File: src/rtl/ag_pkg.sv
// Shared types and helpers for the checkerboard pattern generator.
package ag_pkg;

  typedef enum logic {PASS_DIRECT, PASS_INVERSE} ag_pass_t;

  localparam int AG_MAX_W = 1024;

  // Base word A: even bit positions set, odd cleared (8 bits -> 8'h55).
  function automatic logic [AG_MAX_W-1:0] checker_word(input int width);
    logic [AG_MAX_W-1:0] w;
    w = '0;
    for (int i = 0; i < AG_MAX_W; i++)
      if (i < width) w[i] = ~i[0];
    return w;
  endfunction

endpackage

File: src/rtl/ag_checkerboard.sv
// Checkerboard test-pattern generator: LENGTH-word direct pass, then its
// inverse, repeating while enabled. All outputs registered.
module ag_checkerboard
  import ag_pkg::*;
#(
  parameter int WIDTH         = 8,
  parameter int LENGTH        = 8,
  parameter bit INVERT_VALUES = 1'b0
) (
  input  logic             clk_i,
  input  logic             srst_i,
  input  logic             enbl_i,
  output logic             started_all_o,
  output logic             started_part_o,
  output logic [WIDTH-1:0] wr_data_o,
  output logic             wr_enbl_o
);

  localparam int CW = (LENGTH > 1) ? $clog2(LENGTH) : 1;
  localparam logic [CW-1:0] K_LAST = CW'(LENGTH - 1);
  localparam logic [AG_MAX_W-1:0] A_FULL = checker_word(WIDTH);
  localparam logic [WIDTH-1:0] WORD_A = A_FULL[WIDTH-1:0];

  logic [CW-1:0]    k_q;
  ag_pass_t         pass_q;
  logic [WIDTH-1:0] data_q, data_d;
  logic             en_q, part_q, all_q;
  logic             flip;

  // Each of word parity, inverse pass and INVERT_VALUES complements the base word.
  always_comb begin
    flip   = k_q[0] ^ (pass_q == PASS_INVERSE) ^ INVERT_VALUES;
    data_d = flip ? ~WORD_A : WORD_A;
  end

  always_ff @(posedge clk_i) begin
    if (srst_i) begin
      k_q    <= '0;
      pass_q <= PASS_DIRECT;
      data_q <= '0;
      en_q   <= 1'b0;
      part_q <= 1'b0;
      all_q  <= 1'b0;
    end else if (enbl_i) begin
      data_q <= data_d;
      en_q   <= 1'b1;
      part_q <= (k_q == '0);
      all_q  <= (k_q == '0) && (pass_q == PASS_DIRECT);
      if (k_q == K_LAST) begin
        k_q    <= '0;
        pass_q <= (pass_q == PASS_DIRECT) ? PASS_INVERSE : PASS_DIRECT;
      end else begin
        k_q <= k_q + 1'b1;
      end
    end else begin
      en_q   <= 1'b0;
      part_q <= 1'b0;
      all_q  <= 1'b0;
    end
  end

  assign wr_data_o      = data_q;
  assign wr_enbl_o      = en_q;
  assign started_part_o = part_q;
  assign started_all_o  = all_q;

endmodule

File: config.mk
export PLATFORM = asap7
export DESIGN_NAME = ag_checkerboard
export DESIGN_NICKNAME = d
export VERILOG_FILES = /design/src/rtl/ag_pkg.sv /design/src/rtl/ag_checkerboard.sv
export SDC_FILE = /design/constraint.sdc
export NUM_CORES = 1
export LEC_CHECK = 0
export BUFFER_PORTS_ARGS = -buffer_cell BUFx2_ASAP7_75t_R
export CAP_MARGIN = 20
export CORE_MARGIN = 1
export CORE_UTILIZATION = 28
export CORNER = TC
export CTS_CLUSTER_SIZE = 14
export DETAILED_ROUTE_END_ITERATION = 16
export PLACE_DENSITY_LB_ADDON = 0.25
export RECOVER_POWER = 50
export SYNTH_ARGS = -nofsm -noshare
export SYNTH_HDL_FRONTEND = slang
export SYNTH_SLANG_ARGS = --single-unit
File: constraint.sdc
# times in ps, capacitances in fF
create_clock -name clk_i -period 190 [get_ports clk_i]
set_input_delay 9.5 -clock clk_i [delete_from_list [all_inputs] [get_ports clk_i]]
set_output_delay 9.5 -clock clk_i [all_outputs]
set_load 5 [all_outputs]
; Word level (Yosys, flattened, before mapping)
; Index checks and enable logic that the tools add are counted.
[classes]
n_eq_ne = 1
add_sub_neg = 1
bitwise = 3
mux = 4
reduce_logical = 4
n_mul = 0
order_cmp = 0
shift = 0
n_div = 0
[op_table]
columns = operator, n
row1 = two-way mux 8 bit, 1
row2 = adder 3 x 1 -> 3 bit (second input constant), 1
row3 = == test 3 bit (second input constant), 1
row4 = zero test 3 bit, 1
row5 = two-way mux 3 bit, 1
row6 = two-way mux 1 bit, 2
row7 = NOT 1 bit, 2
row8 = AND reduction 2 bit, 1
row9 = OR reduction 2 bit, 1
row10 = logical AND 1 bit, 1
row11 = bitwise XOR 1 bit, 1
[totals]
mem_bits_rw = 0
latch_bits = 0
input_bits = 3
elab_cells = 19
mem_count = 0
mem_bits_ro = 0
ff_bits = 15
output_inout_bits = 11

; Logic depth before layout (Yosys ltp)
; Gate-level depths: netlist of the first run.
[logic_depth]
word_depth = 2
ltp_mapped = 4
depth_no_buf = 3

; Least setup slack after synthesis of the first run
; OpenSTA, ideal clock, no wires.
[synth_path]
kind = flip-flop to flip-flop
startpoint = register k_q[1]
endpoint = register pass_q
path_buffers = 0
synth_period_minus_slack_ps = 178.9
setup_ps = 21.2
stages_incl_launch_ff = 4
arrival_ps = 157.7
required_ps = 168.8
path_slack_ps = 11.1
cell_sequence = DFFHQNx1 OR2x2 OR5x1 OAI21x1
[synth_via]
elab_chain_cells = 2
[synth_lines]
columns = element, line_no
row1 = "start, declared", ag_checkerboard.sv:24  ; logic [CW-1:0] k_q;
row2 = "start signal, assigned", ag_checkerboard.sv:53  ; k_q <= k_q + 1'b1;
row3 = == test 3 bit, ag_checkerboard.sv:49  ; if (k_q == K_LAST) begin
row4 = AND reduction 2 bit (no line), n/a
row5 = "end signal, assigned", ag_checkerboard.sv:51  ; pass_q <= (pass_q == PASS_DIRECT) ? PASS_INVERSE : PASS_DIRECT;
row6 = "end, declared", ag_checkerboard.sv:25  ; ag_pass_t pass_q;
; Every way passes these cells.
; A chain may end at the register's enable or synchronous reset.

; Worst setup path in the final report of the first run
[layout_path]
startpoint = register k_q[0]
endpoint = register all_q (netlist: started_all_o)
[layout_via]
elab_chain_cells = 2
[layout_lines]
columns = element, line_no
row1 = zero test 3 bit, ag_checkerboard.sv:48  ; all_q <= (k_q == '0) && (pass_q == PASS_DIRECT);
row2 = logical AND 1 bit, ag_checkerboard.sv:48
row3 = "end signal, assigned", ag_checkerboard.sv:48
row4 = "end, declared", ag_checkerboard.sv:27  ; logic en_q, part_q, all_q;
; Every way passes these cells.

==> results_dict.tcl, run 1 <==
set metrics [dict create \
    cp-start-kind "flip-flop" \
    fin_ws_ps 21.0 \
    insertedDiodeCount 0 \
    setup_viol 0 \
    syn_area_um2 6.04 \
    nNetsFinal 61 \
    cp_num_buf_inv 1 \
    synth_adder_area_share_pct 0 \
    die_w_um 6.64 \
    drt_first_pass_iters 1 \
    dieArea_um2 44.1 \
    tightestPinTransition_ps 62.5 \
    finClkSkew_ps 2.04 \
    post_drt_via_cell_ratio 4.31 \
    crit_fanout 6 \
    clkTransAtPathRegs_ps 18 \
    start_util_pct 30.4 \
    worstHoldPathType "in2reg" \
    hpwl_um 70.5 \
    num_vias 384 \
    synth-xor-area-share_pct 5.56 \
    port_buffers 13 \
    max_cap_violations 0 \
    drt-initial-drc-count 0 \
    timing.final.crit_period_ps 169 \
    synth_comb_area_leader "simple AND/OR/NAND/NOR gates" \
    synth-compound-area-share_pct 11.4 \
    ys_seq_area_share_pct 43.5 \
    drive_above_1_share_pct 52.6 \
    ys_ff_latch 9 \
    hp-start "srst_i" \
    synthArstFlopShare_pct 0 \
    period_share_pct 88.9 \
    area_delta_synth_final_pct 30.0 \
    grt_setup_unrepaired "no" \
    fillers 109 \
    clkSinkCount 9 \
    synth_top_cell_area_share_pct 43.5 \
    postSynthCellCount 44 \
    die_height_um 6.64 \
    cts.repair.resized 0 \
    post_drt_wl_per_cell_um 0.989 \
    route.top_layer_used "M5" \
    rr_worst_depth 2 \
    grt_use_total_pct 2.91 \
    cts_tree "built" \
    synth_area_leaders "DFFHQNx1 43%, BUFx2 7.2%, NOR3x1 5.3%" \
    fp.coreArea_um2 19.8 \
    root_buffer "BUFx2" \
    synth_cell_type_count 21 \
    cp.required_ps 217 \
    rrSetupSlack_ps 21 \
    worstPathArrival_ps 196 \
    m3_length_um 38 \
    cp_top_family "flip-flops" \
    row_count 16 \
    syn_nets 47 \
    max-slew-margin-rel_pct 80.5 \
    drcViolationCount 0 \
    drt-m2-wl_um 29 \
    synth_ff_type "DFFHQNx1" \
    insertion_delay_ps 39 \
    yosys.area_share.simple_pct 23.7 \
    mostFrequentLayoutCells "19 x BUFx2, 9 x DFFHQNx1, 7 x INVx1, 3 x OR2x2" \
    hold_path_depth 3 \
    setup-tns-final_ps 0 \
    yosysWarningCount 1 \
    worstReg2RegStart "k_q[0]" \
    hold_viol 0 \
    final_common_cell "BUFx2" \
    grt_pass1_vias 365 \
    yosysTopAreaCell "DFFHQNx1" \
    placedCellCount 84 \
    final_cells 89 \
    power.leakage_nw 6.19 \
    place_congestion 0.479 \
    status "finished clean" \
    grt_max_degree 7 \
    io-pin-count 14 \
    grt_overflow 0 \
    r2r-end "started_all_o" \
    fmax_ghz 5.92 \
    cp_slowest_cell "DFFHQNx1" \
    criticalPathCategory "reg2reg" \
    wl_um 88 \
    cts_buffer_depth 2 \
    drtAntennaViolNets 0 \
    htreeDepth 1 \
    slowest_delay_ps 77 \
    wl_m4_um 12 \
    grt_pass1_wl_um 148 \
    syn_area_per_cell_um2 0.137 \
    hold_ws_ps 1.39 \
    min_to "wr_data_o[6]" \
    path_cells "BUFx2 > AND5x1" \
    pre_cts_slack_ps 20.1 \
    ir_worst_vdd_mv 3.23 \
    endpoint_kind "flip-flop" \
    power_density_mw_per_mm2 17100 \
    numCtsBuffers 3 \
    drv_slew 0 \
]
## per-stage QoR
| stage | utilization [%] | cell area [µm²] | total power, mW |
|---|---|---|---|
| 2_1_floorplan | - | 6.04 | 0.0898 |
| 3_3_place_gp | 37.9 | 7.51 | 0.0954 |
| 3_5_place_dp | 37.9 | 7.51 | 0.0954 |
| 4_1_cts | 39.7 | 7.87 | 0.135 |
| 5_1_grt | 39.6 | 7.84 | 0.139 |
| 6_report | 39.6 | 7.84 | 0.134 |
## logic make-up (layout without fill, tap and decap cells)
logic type	Yosys count	count (layout)
AND/OR/NAND/NOR	13	13
AO/OA/AOI/OAI	5	5
flip-flops	9	9
buffers and inverters	15	28
XOR/XNOR	2	2
## registers in the layout (all words and copies together), names as in the netlist
signal and cells:
wr_data_o 2, k_q 3, wr_enbl_o 1, pass_q 1
started_part_o 1, started_all_o 1
## where the power goes
group	leakage, nW	switching, mW	internal (mW)
registers	2.02	0.00255	0.0604
clock network	0.273	0.0199	0.0213
logic	3.90	0.0182	0.0121
total	6.19	0.0406	0.0937
## layout make-up
| type | count | area [µm²] | share of cell area (%) |
|---|---|---|---|
| Clock buffer | 4 | 0.292 | 3.72 |
| Multi-Input combinational cell | 20 | 2.45 | 31.2 |
| Tap cell | 32 | 0.933 | 11.9 |
| Inverter | 8 | 0.365 | 4.65 |
| Timing Repair Buffer | 16 | 1.18 | 15.1 |
| Sequential cell | 9 | 2.62 | 33.5 |
## how the worst max path moves through the flow
stage | startpoint | endpoint | cells after the start
floorplan | k_q[1] | pass_q | 3
global placement | k_q[0] | wr_data_o[5] | 3
detailed placement | k_q[0] | wr_data_o[5] | 3
CTS | k_q[0] | wr_data_o[5] | 3
global route | k_q[0] | started_all_o | 2
finish | k_q[0] | started_all_o | 2
## tightest hold or removal path, cell delays in order
cell and delay, ps:
BUFx2 13, BUFx2 21, AOI21x1 10
## Yosys cell counts, types with 2 or more instances
cell      instances
BUFx2             6
DFFHQNx1          9
INVx1             6
OAI21x1           2
INVx2             2
NOR3x1            2
OR2x2             3
## routing by layer
layer	track usage [%]	vias up
M7	0	-
M6	0	0
M5	2.41	0
M4	2.94	12
M3	4.38	29
M2	5.10	183
M1	-	160
## repair_timing
item | CTS | global route
hold endpoints to repair | 2 | 0
hold buffers | 1 | 0
setup buffers | 0 | 0
No activity file was read; power rests on OpenSTA's default activity.
==> inputs of run 2 (changes only) <==
--- a/config.mk
+++ b/config.mk
@@ -14,6 +14,7 @@
 export DETAILED_ROUTE_END_ITERATION = 16
 export PLACE_DENSITY_LB_ADDON = 0.25
 export RECOVER_POWER = 50
+export SETUP_SLACK_MARGIN = 30.0
 export SYNTH_ARGS = -nofsm -noshare
 export SYNTH_HDL_FRONTEND = slang
 export SYNTH_SLANG_ARGS = --single-unit
==> run 2 against run 1 <==
Largest power group unchanged. Die area stayed put. Sequential share of layout area shrank 0.67 points. Setup slack better by 12 ps. Critical path depth up 1. Register-to-register slack better by 12 ps. Sequential cell count stayed put. Total power rose by 0.71%. Via count fell by 1.0%. Non-clock buffer count grew 2. First-iteration DRC count stayed put. Count of clock-buffer cells in the layout stayed put.
==> results_dict.tcl, run 2 (same netlist as run 1, synthesis figures left out) <==
set metrics [dict create \
    status "finished clean" \
    placedCellCount 85 \
    setup-tns-final_ps 0 \
    power_density_mw_per_mm2 16900 \
    endpoint_kind "flip-flop" \
    place_congestion 0.469 \
    insertion_delay_ps 38 \
    hold_viol 0 \
    area_delta_synth_final_pct 32.6 \
    grt_pass1_vias 375 \
    dieArea_um2 44.1 \
    die_w_um 6.64 \
    grt_setup_unrepaired "yes" \
    mostFrequentLayoutCells "20 x BUFx2, 9 x DFFHQNx1, 7 x INVx1, 3 x OR2x2" \
    timing.final.crit_period_ps 157 \
    htreeDepth 1 \
    numCtsBuffers 3 \
    insertedDiodeCount 0 \
    period_share_pct 82.4 \
    drcViolationCount 0 \
    cp-start-kind "flip-flop" \
    root_buffer "BUFx2" \
    area.sequential_um2 2.62 \
    largest_register_ffs 3 \
    grt_overflow 0 \
    clkTransAtPathRegs_ps 18 \
    fmax_ghz 6.39 \
    hold_path_depth 3 \
    die_height_um 6.64 \
    final_cells 91 \
    drtAntennaViolNets 0 \
    fp.coreArea_um2 19.8 \
    final_common_cell "BUFx2" \
    criticalPathCategory "reg2reg" \
    place_area_um2 7.60 \
    drv_slew 0 \
    pre_cts_slack_ps 22.5 \
    port_buffers 13 \
    setup_viol 0 \
    fin_util_pct 40.4 \
    power.leakage_nw 6.48 \
    worstPathArrival_ps 183 \
    grt_use_total_pct 2.93 \
    regMostFlops "k_q" \
    clkSinkCount 9 \
    drive_above_1_share_pct 54.2 \
    post_drt_via_cell_ratio 4.18 \
    cts_tree "built" \
    hpwl_um 69.7 \
    nNetsFinal 63 \
    multi_input_area_um2 2.45 \
    rr_worst_depth 3 \
    finClkSkew_ps 1.96 \
    row_count 16 \
    ir_worst_vdd_mv 2.79 \
    num_vias 380 \
    fin_ws_ps 33.4 \
    crit_fanout 2 \
    grt_max_degree 7 \
    final_area_um2 8.00 \
    rrSetupSlack_ps 33 \
    cts_buffer_depth 2 \
    fillers 102 \
    drt_first_pass_iters 1 \
    io-pin-count 14 \
    max-slew-margin-rel_pct 85.5 \
    start_util_pct 30.4 \
    worstHoldPathType "in2reg" \
    wl_um 93 \
    grt_pass1_wl_um 152 \
    post_drt_wl_per_cell_um 1.02 \
    max_cap_violations 0 \
    drt-initial-drc-count 0 \
    tightestPinTransition_ps 46.4 \
    cp.required_ps 216 \
]
==> run 2: path summary, 6_finish.rpt <==
path                start           end
min                srst_i  wr_data_o[6]
min reg2reg  wr_data_o[6]  wr_data_o[6]
max reg2reg        k_q[2]        pass_q
max                k_q[2]        pass_q
==> run 2: where the power goes <==
group          total (mW)  internal, mW  switching [mW]
sequential         0.0623        0.0604         0.00188
combinational      0.0318        0.0127          0.0191
clock              0.0412        0.0213          0.0199
==> run 2: timing repair <==
| item | in CTS | in global routing |
|---|---|---|
| hold buffers | 1 | 0 |
| hold endpoints to repair | 2 | 0 |
| cloned | 0 | 0 |
| setup buffers | 1 | 0 |
| resized for setup | 0 | 0 |
| endpoints found under the setup margin | 1 | 5 |
| pin swaps | 0 | 1 |
==> run 2: per-layer routing <==
layer	share of wire (%)	routed length (µm)	up-vias	track usage [%]
M1	-	-	164	-
M2	34	32	177	5.28
M3	44	41	26	4.68
M4	11	10	13	2.06
M5	9.7	9	0	2.81
M6	0	0	0	0
M7	0	0	-	0
==> run 2: cell type report <==
class | instances | area share (%)
Inverter | 8 | 4.55
Clock buffer | 4 | 3.64
Tap cell | 32 | 11.7
Multi-Input combinational cell | 20 | 30.6
Timing Repair Buffer | 18 | 16.8
Sequential cell | 9 | 32.8
==> run 2: metrics by stage <==
stage,total power [mW],hold WS [ps]
detailed placement,0.0962,32.4
finish,0.135,1.72
global placement,0.0963,32.4
floorplan,0.0898,4.21
global route,0.139,2.02
CTS,0.137,3.41
==> run 2: worst max-delay path, stage by stage, from the launching register on <==
cell	delay, ps
DFFHQNx1	54
OR2x2	30
OR5x1	50
OAI21x1	10
==> inputs of run 3 (changes only) <==
--- a/config.mk
+++ b/config.mk
@@ -5,6 +5,7 @@
 export SDC_FILE = /design/constraint.sdc
 export NUM_CORES = 1
 export LEC_CHECK = 0
+export ABC_AREA = 1
 export BUFFER_PORTS_ARGS = -buffer_cell BUFx2_ASAP7_75t_R
 export CAP_MARGIN = 20
 export CORE_MARGIN = 1
==> constraint.sdc (replaced) <==
# times in ps, capacitances in fF
create_clock -name clk_i -period 146 [get_ports clk_i]
set_input_delay 7.3 -clock clk_i [delete_from_list [all_inputs] [get_ports clk_i]]
set_output_delay 7.3 -clock clk_i [all_outputs]
set_load 5 [all_outputs]
==> run 3 against run 2 <==
The flow now finishes with violations (negative setup slack). Combinational power is 55% higher. Die area is 1.2% higher. Total power is 36% higher. Final cell count is 12% higher. Core utilization is 3.8 points higher. Critical path type unchanged. Largest cell class unchanged.
==> results_dict.tcl, run 3 <==
set metrics [dict create \
    start_util_pct 28.8 \
    place_congestion 0.464 \
    finClkSkew_ps 2.12 \
    synth_area_leaders "DFFHQNx1 43%, NAND2x1 8.6%, BUFx2 7.1%" \
    postSynthCellCount 49 \
    cts_buffer_depth 2 \
    hpwl_um 73.5 \
    synth_top_cell_area_share_pct 42.8 \
    hold_ws_ps 2.08 \
    criticalPathCategory "reg2reg" \
    cellInternalPower_uw 129 \
    io-pin-count 14 \
    post_drt_via_cell_ratio 4.03 \
    drv_slew 0 \
    die_w_um 6.68 \
    dieArea_um2 44.6 \
    rrSetupSlack_ps -10 \
    area_delta_synth_final_pct 53.2 \
    fmax_ghz 6.39 \
    grt_overflow 0 \
    drcViolationCount 0 \
    yosysTopAreaCell "DFFHQNx1" \
    cp.required_ps 175 \
    grt_use_total_pct 3.20 \
    largest_register_ffs 3 \
    ys_seq_area_share_pct 42.8 \
    clkPwrFrac_pct 29.4 \
    hold_viol 0 \
    drtAntennaViolNets 0 \
    cp-start-kind "flip-flop" \
    htreeDepth 1 \
    timing.final.crit_period_ps 156 \
    pwr-share-seq_pct 43.8 \
    max-slew-margin-rel_pct 86.7 \
    swShare_pct 29.9 \
    endpoint_kind "flip-flop" \
    power_density_mw_per_mm2 19600 \
    fin_ws_ps -10.5 \
    violations "negative setup slack" \
    syn_area_um2 6.14 \
    worstHoldPathType "in2reg" \
    setup_viol 11 \
    insertedDiodeCount 0 \
    insertion_delay_ps 39 \
    ir_worst_vdd_mv 4.76 \
    power.leakage_nw 8.91 \
    comb_power_share_pct 26.9 \
    crit_fanout 7 \
    syn_nets 52 \
    fp.coreArea_um2 21.3 \
    synth_cell_type_count 17 \
    tightestPinTransition_ps 42.7 \
    max_cap_violations 0 \
    drive_above_1_share_pct 51.5 \
    grt_setup_unrepaired "yes" \
    synth_ff_type "DFFHQNx1" \
    post_drt_wl_per_cell_um 0.912 \
    grt_pass1_wl_um 168 \
    grt_max_degree 9 \
    cts_tree "built" \
    die_height_um 6.68 \
    clkTransAtPathRegs_ps 19 \
    drt-initial-drc-count 1 \
    period_share_pct 107 \
    row_count 17 \
    drt_first_pass_iters 2 \
    synth_common_cells "9 x DFFHQNx1, 8 x INVx1, 6 x BUFx2, 6 x NAND2x1, 4 x AND3x1" \
    numCtsBuffers 3 \
    clkSinkCount 9 \
    grt_pass1_vias 425 \
    synth_most_common_cell "DFFHQNx1" \
    root_buffer "BUFx2" \
    wl_um 93 \
    mostFrequentLayoutCells "9 x BUFx6f, 9 x BUFx3, 8 x BUFx2, 8 x DFFHQNx1, 6 x INVx1" \
    p_sw_uw 55.1 \
    regMostFlops "k_q" \
    yosysWarningCount 1 \
    worstPathArrival_ps 186 \
    fillers 117 \
    syn_area_per_cell_um2 0.125 \
    port_buffers 13 \
    status "finished with violations" \
    num_vias 411 \
    synthArstFlopShare_pct 0 \
    nNetsFinal 72 \
    setup-tns-final_ps -41.3 \
    ys_ff_latch 9 \
]
-- run 3: cell count changes after synthesis, moves of 2 or more --
cell,previous run,this run
AND3x1,1,4
INVx2,2,0
INVx1,6,8
OR2x2,3,1
NOR2x1,0,2
NAND2x1,1,6
AOI21x1,1,3
-- run 3: path summary, 6_finish.rpt --
kind	start	to	cells after the start
worst max register to register	k_q[0]	k_q[1]	4
worst max-delay path	k_q[0]	k_q[1]	4
worst min register to register	k_q[2]	k_q[2]	2
worst min-delay path	srst_i	wr_enbl_o	3
-- run 3: routing by layer --
metal	vias up	routed length (µm)	global-route usage [%]
M1	179	-	-
M2	200	35	5.57
M3	22	42	5.83
M4	10	8	1.94
M5	0	7	2.59
M6	0	0	0
M7	-	0	0
-- run 3: final cells by class --
cell class	count	area, µm²	share of cell area [%]
well taps	34	0.991	10.5
clock buffers	4	0.292	3.10
flip-flops and latches	9	2.64	28.1
multi-input cells	24	2.61	27.8
repair buffers	22	2.39	25.4
inverters	9	0.481	5.12
-- run 3: logic make-up (layout without fill, tap and decap cells) --
logic type,count (synthesis),after routing,synth area share (%)
compound gates,5,5,9.50
flops,9,9,42.8
buf+inv,16,35,16.6
xor+xnor,1,1,2.85
simple gates,18,18,28.3
-- run 3: power by group through the flow --
| stage | registers (mW) | clock network [mW] | logic [mW] |
|---|---|---|---|
| after floorplan | 0.0830 | 0 | 0.0323 |
| after global placement | 0.0832 | 0 | 0.0371 |
| after detailed placement | 0.0833 | 0 | 0.0372 |
| after CTS | 0.0807 | 0.0547 | 0.0495 |
| after global routing | 0.0807 | 0.0579 | 0.0515 |
| final | 0.0806 | 0.0540 | 0.0494 |
-- run 3: stage by stage --
stage	cells	util [%]	total power, mW	area [µm²]	worst slack [ps]
after detailed placement	91	37.1	0.120	7.90	-13.4
after global placement	91	37.1	0.120	7.90	-10.9
after global routing	102	44.1	0.190	9.40	-14.4
after floorplan	49	-	0.115	6.47	-9.19
final	102	44.1	0.184	9.40	-10.5
after CTS	101	43.7	0.185	9.32	-11.1
-- run 3: what timing repair did --
item | CTS | global route
gates resized for setup | 27 | 0
setup buffers | 4 | 1
endpoints found under the setup margin | 19 | 19
hold buffers | 2 | 0
endpoints found under the hold margin | 3 | 0
pin swaps | 3 | 3
-- run 3: worst max-delay path: stages (launching register included) --
cell,delay [ps]
DFFHQNx1,54
BUFx6f,25
OR2x2,26
NAND2x1,11
AND3x2,29
